### src/rtl/divider32_seq.sv
`default_nettype none
// ============================================================================
// Module      : divider32_seq
// Description : Multicycle integer divider using restoring shift-subtract.
//               It produces one quotient bit per cycle and supports signed and
//               unsigned operands. Quotient truncates toward zero, and the
//               remainder takes the sign of the dividend. A start/busy/done
//               handshake allows the pipeline to stall on the divider.
//               Fixed latency: 33 cycles from the accepted start edge to done.
// Ports       : clk          rising-edge clock
//               rst_n        asynchronous active-low reset
//               i_start      request, sampled only while idle
//               i_sign_mode  1 = two's-complement signed, 0 = unsigned
//               i_dividend   dividend, latched at start
//               i_divisor    divisor, latched at start
//               o_quotient   registered quotient
//               o_remainder  registered remainder
//               o_busy       high from accepted start until result load
//               o_done       one-cycle pulse when results become valid
//               o_dbz        divide-by-zero flag, held with results
// Revision    : 1.0 - initial release
// ============================================================================
module divider32_seq #(
    parameter int WIDTH = 32
) (
    input  logic             clk,
    input  logic             rst_n,
    input  logic             i_start,
    input  logic             i_sign_mode,
    input  logic [WIDTH-1:0] i_dividend,
    input  logic [WIDTH-1:0] i_divisor,
    output logic [WIDTH-1:0] o_quotient,
    output logic [WIDTH-1:0] o_remainder,
    output logic             o_busy,
    output logic             o_done,
    output logic             o_dbz
);

    localparam int CNT_W = $clog2(WIDTH);

    typedef enum logic [1:0] {
        S_IDLE = 2'd0,
        S_RUN  = 2'd1,
        S_DONE = 2'd2
    } state_t;

    state_t           r_state;
    logic [WIDTH-1:0] r_rem;    // partial remainder
    logic [WIDTH-1:0] r_dvd;    // dividend magnitude, becomes quotient magnitude
    logic [WIDTH-1:0] r_dvs;    // divisor magnitude
    logic [CNT_W-1:0] r_cnt;
    logic             r_qneg;
    logic             r_rneg;
    logic             r_zero;

    // Operand conditioning at start
    logic             w_dvd_neg;
    logic             w_dvs_neg;
    logic [WIDTH-1:0] w_dvd_abs;
    logic [WIDTH-1:0] w_dvs_abs;

    assign w_dvd_neg = i_sign_mode & i_dividend[WIDTH-1];
    assign w_dvs_neg = i_sign_mode & i_divisor[WIDTH-1];
    assign w_dvd_abs = w_dvd_neg ? (~i_dividend + 1'b1) : i_dividend;
    assign w_dvs_abs = w_dvs_neg ? (~i_divisor + 1'b1) : i_divisor;

    // One restoring iteration. The shifted remainder is always below twice the
    // divisor, so bit WIDTH of the 33-bit difference acts as a sign/borrow bit.
    logic [WIDTH:0]   w_shift;
    logic [WIDTH:0]   w_diff;
    logic             w_q_bit;
    logic [WIDTH-1:0] w_rem_next;

    assign w_shift    = {r_rem, r_dvd[WIDTH-1]};
    assign w_diff     = w_shift - {1'b0, r_dvs};
    assign w_q_bit    = ~w_diff[WIDTH];
    assign w_rem_next = w_q_bit ? w_diff[WIDTH-1:0] : w_shift[WIDTH-1:0];

    // Final sign correction. Negation wraps in WIDTH bits, so the magnitude
    // 0x80000000 stays 0x80000000. A zero divisor forces an all-ones
    // quotient. The remainder is then the dividend magnitude with the
    // dividend's sign restored, which gives back the original dividend.
    logic [WIDTH-1:0] w_quot_fix;
    logic [WIDTH-1:0] w_rem_fix;

    assign w_quot_fix = r_zero ? {WIDTH{1'b1}}
                               : (r_qneg ? (~r_dvd + 1'b1) : r_dvd);
    assign w_rem_fix  = r_rneg ? (~r_rem + 1'b1) : r_rem;

    always_ff @(posedge clk or negedge rst_n) begin
        if (!rst_n) begin
            r_state     <= S_IDLE;
            r_rem       <= '0;
            r_dvd       <= '0;
            r_dvs       <= '0;
            r_cnt       <= '0;
            r_qneg      <= 1'b0;
            r_rneg      <= 1'b0;
            r_zero      <= 1'b0;
            o_quotient  <= '0;
            o_remainder <= '0;
            o_busy      <= 1'b0;
            o_done      <= 1'b0;
            o_dbz       <= 1'b0;
        end else begin
            o_done <= 1'b0;
            unique case (r_state)
                S_IDLE: begin
                    if (i_start) begin
                        r_dvd   <= w_dvd_abs;
                        r_dvs   <= w_dvs_abs;
                        r_qneg  <= w_dvd_neg ^ w_dvs_neg;
                        r_rneg  <= w_dvd_neg;
                        r_zero  <= (i_divisor == '0);
                        r_rem   <= '0;
                        r_cnt   <= '0;
                        o_busy  <= 1'b1;
                        r_state <= S_RUN;
                    end
                end
                S_RUN: begin
                    r_rem <= w_rem_next;
                    r_dvd <= {r_dvd[WIDTH-2:0], w_q_bit};
                    r_cnt <= r_cnt + 1'b1;
                    if (r_cnt == CNT_W'(WIDTH - 1)) begin
                        r_state <= S_DONE;
                    end
                end
                S_DONE: begin
                    o_quotient  <= w_quot_fix;
                    o_remainder <= w_rem_fix;
                    o_dbz       <= r_zero;
                    o_done      <= 1'b1;
                    o_busy      <= 1'b0;
                    r_state     <= S_IDLE;
                end
                default: begin
                    r_state <= S_IDLE;
                end
            endcase
        end
    end

endmodule
`default_nettype wire

### config.mk
export PLATFORM = asap7
export DESIGN_NAME = divider32_seq
export DESIGN_NICKNAME = d
export VERILOG_FILES = /design/src/rtl/divider32_seq.sv
export SDC_FILE = /design/constraint.sdc
export NUM_CORES = 1
export LEC_CHECK = 0
export BUFFER_PORTS_ARGS = -buffer_cell BUFx2_ASAP7_75t_R
export CAP_MARGIN = 25
export CORE_MARGIN = 1
export CORE_UTILIZATION = 60
export CORNER = BC
export DETAILED_ROUTE_END_ITERATION = 12
export PLACE_DENSITY = 0.94
export SLEW_MARGIN = 10
export SYNTH_ARGS = -nofsm -noshare
export SYNTH_HDL_FRONTEND = slang
export SYNTH_SLANG_ARGS = --single-unit
### constraint.sdc
# times in ps, capacitances in fF
create_clock -name clk -period 714 [get_ports clk]
set_clock_uncertainty 15 [all_clocks]
set_input_delay 107.1 -clock clk [delete_from_list [all_inputs] [get_ports clk]]
set_output_delay 107.1 -clock clk [all_outputs]
set_load 5 [all_outputs]
==> flow_metrics.py <==
metrics = {
    "clock_tree": {
        "cts-resized-gates": 0,
        "cts_tree": "built",
        "root_buffer": "BUFx4_ASAP7_75t_R",
        "number_of_buffers_added_by_the_clock_tree_synthesis_step": 17,
        "clk_latency_ps": 65,
        "cts_post_setup_buffers_inserted": 0,
        "clockBufferDepth": 2,
        "clk_transition_reported_paths_ps": 12,
        "h-tree-depth": 4,
        "clkSinkCount": 173,
        "cts_hold_repair.buffers": 0,
    },
    "sta": {
        "grt_setup_unrepaired": "no",
        "least_margin_pin_slew_ps": 208,
        "hold_violation_count_in_the_final_report": 0,
        "relSlewSlack_pct": 34.8,
        "max_clock_freq_mhz": 2290,
        "min_tclk_post_route_ps": 437,
        "finalSetupViolCount": 0,
        "fin_setup_tns_ps": 0,
        "timing_max_transition_violations_final": 0,
        "layout_worst_path_cycle_share_pct": 61.2,
    },
    "placement": {
        "cell_area_after_placement_um2": 207,
        "hpwl_reported_at_the_end_of_detailed_placement_um": 3020,
        "placement.io_buffers": 134,
        "place_congestion": 0.604,
    },
    "finish": {
        "insertedDiodeCount": 0,
        "fillers": 1460,
        "drive_above_1_share_pct": 36.4,
        "design_area_um2": 212,
        "syn_to_layout_area_delta_pct": 10.8,
        "final_nets": 1704,
    },
    "synthesis": {
        "synthMostInstantiatedCell": "DFFASRHQNx1_ASAP7_75t_R",
        "synthesis.yosys.warnings": 1,
        "yosys_most_used_dff": "DFFASRHQNx1_ASAP7_75t_R",
        "synth.yosys.seq_area_share_pct": 34.3,
        "netlist_area_um2": 191,
        "synth_top_cell_area_share_pct": 34.3,
        "synth_top_cell_by_area": "DFFASRHQNx1_ASAP7_75t_R",
        "synth.ff_latch_count": 173,
        "netlist_top_cells_count": "173 x DFFASRHQNx1_ASAP7_75t_R, 154 x XNOR2x2_ASAP7_75t_R, 143 x AO21x1_ASAP7_75t_R",
        "yosys-top-cells-area": "DFFASRHQNx1_ASAP7_75t_R 34%, XNOR2x2_ASAP7_75t_R 13%, AO21x1_ASAP7_75t_R 6.5%",
        "synth_async_sr_flop_share_pct": 100,
        "syn-instance-count": 1391,
        "synth.distinct_cells": 42,
        "synthesis.area_per_instance_um2": 0.138,
    },
    "routing": {
        "drt_pass1_iterations": 4,
        "viasPerCell": 8.06,
        "drt.antenna.violating_nets": 0,
        "detail_route.wirelength_um": 4050,
        "detail_route.iter0.violations": 395,
        "drc_errors": 0,
        "num_vias": 14300,
        "avgRoutedWirePerCell_um": 2.28,
    },
    "flow_run": {
        "max_cap_viol_count": 0,
    },
    "grt": {
        "grt_overflow_total": 0,
        "maximum_number_of_pins_on_one_net_before_global_route_repair": 105,
        "number_of_global_route_vias_before_repair": 12800,
        "global_route.usage.total_pct": 12.3,
        "first_pass_grt_wire_length_um": 6330,
    },
    "power_and_ir_drop": {
        "vdd.ir_drop.worst_uv": 4130,
        "p_leak_uw": 0.120,
        "power-per-cell-area_nw_per_um2": 13700,
    },
    "critical_path": {
        "crit_path_max_incr_delay_ps": 63,
        "crit_path_max_fanout": 19,
        "worst_setup_path_start_kind": "flop",
        "cp_class": "flop to flop",
        "critical_path_buf_inv_count": 1,
        "critical_path_required_ps": 747,
        "critical_path_arrival_ps": 470,
        "crit_path_cell_trace": "INVx1 -> FAx1 -> MAJx2 -> OA211x2 -> OR3x1 -> AO21x1 -> AO21x1 -> AO21x1 -> NAND2x1 -> AND3x1 -> AO21x1",
        "critical-path-top-cell-by-count": "AO21x1_ASAP7_75t_R",
        "standard_cell_with_the_maximum_stage_delay_on_the_critical_path": "DFFASRHQNx1_ASAP7_75t_R",
        "cp_top_family": "compound AO/OA/AOI/OAI gates",
        "timing.critical_path.to_type": "flop",
    },
    "die": {
        "design.portCount": 135,
        "placeable_core_region_um2": 313,
        "core.rowCount": 65,
        "initial_core_util_pct": 61.2,
        "die_area_um2": 394,
        "chipHeight_um": 19.9,
        "die_w_um": 19.9,
    },
    "status": {
        "status": "complete, no violations",
    },
    "min_path": {
        "worstHoldPathType": "flop to flop",
    },
}
-- cell families after synthesis --
kind of cell | share of synthesized area (%)
other | 0.0228
xor gates and xnor gates | 14.8
DFF | 34.3
adders and majority gates | 1.20
and+or+nand+nor | 17.3
buffers and inverters | 6.41
AOI/OAI and AO/OA | 26.1
-- cell usage in the layout (no fill, tap or decap), drive strengths merged, types with 2 or more instances in the layout --
master       n
AO211        2
OR2         30
OA211       19
AO21       144
AO22         6
AOI21       20
OAI22       14
OAI21       33
OA22        11
OA21        78
AND5         3
DFFASRHQN  173
AOI211      11
BUF        166
AND3        77
TIEHI      173
MAJ         16
OA31         3
OR5          5
INV        138
AO32        33
XNOR2      155
NOR2        19
AOI22       31
AOI221       2
NAND2       57
NAND3        2
OR3         49
AO221       31
XOR2        21
OR4         11
AND2        86
AND4        26
-- routing by layer --
metal / wire [um] / share of wire, % / up-vias / global-route usage (%)
M3: 2010 / 50 / 1301 / 25.3
M6: 0 / 0 / 0 / 0
M2: 1320 / 33 / 7716 / 29.3
M4: 623 / 15 / 120 / 3.06
M5: 87 / 2.2 / 0 / 2.43
M7: 0 / 0 / - / 0
M1: - / - / 5185 / -
-- state kept, by name (all words and copies together), names as in the netlist --
register and flops:
o_quotient 32, o_remainder 32, r_dvd 32, r_dvs 32, r_rem 32, r_cnt 5
r_state 2, o_busy 1, o_dbz 1, o_done 1, r_qneg 1, r_rneg 1
r_zero 1
-- worst paths after layout --
path / endpoint / startpoint / cells after the start / slack [ps]
worst min register to register: o_quotient[1]$_DFFE_PN0P_ / o_quotient[1]$_DFFE_PN0P_ / 1 / 24
worst max register to register: r_rem[29]$_DFFE_PN0P_ / r_rem[0]$_DFFE_PN0P_ / 11 / 277
max in group asynchronous: r_cnt[3]$_DFFE_PN0P_ / rst_n / 2 / 549
min in group asynchronous: o_quotient[18]$_DFFE_PN0P_ / rst_n / 1 / 30
worst max-delay path: r_rem[29]$_DFFE_PN0P_ / r_rem[0]$_DFFE_PN0P_ / 11 / 277
worst min-delay path: o_quotient[1]$_DFFE_PN0P_ / o_quotient[1]$_DFFE_PN0P_ / 1 / 24
-- area by class of cell --
class	count	area [um2]	area share (%)
Clock inverter	8	0.700	0.330
Multi-Input combinational cell	997	114	53.6
Tie cell	173	7.57	3.57
Timing Repair Buffer	143	11.0	5.20
Clock buffer	23	4.13	1.95
Tap cell	130	3.79	1.79
Inverter	130	5.69	2.68
Sequential cell	173	65.6	30.9
-- stage by stage --
stage / utilization [%] / hold slack (ps) / cells / total power [uW] / worst slack (ps)
after floorplan: - / 22.2 / 1563 / 2400 / 282
after global placement: 66.1 / 23.3 / 1744 / 2560 / 256
after detailed placement: 66.1 / 23.5 / 1744 / 2590 / 252
after CTS: 67.6 / 23.7 / 1775 / 2890 / 285
after global routing: 67.8 / 24.5 / 1777 / 2990 / 269
final: 67.8 / 23.5 / 1777 / 2910 / 277
-- power by group --
part           internal [uW]  switching [uW]  leakage (uW)
registers                547             237        0.0193
logic                   1010             809        0.0959
clock network            165             142       0.00436
total                   1730            1190         0.120
Power figures use the tool's default switching activity.
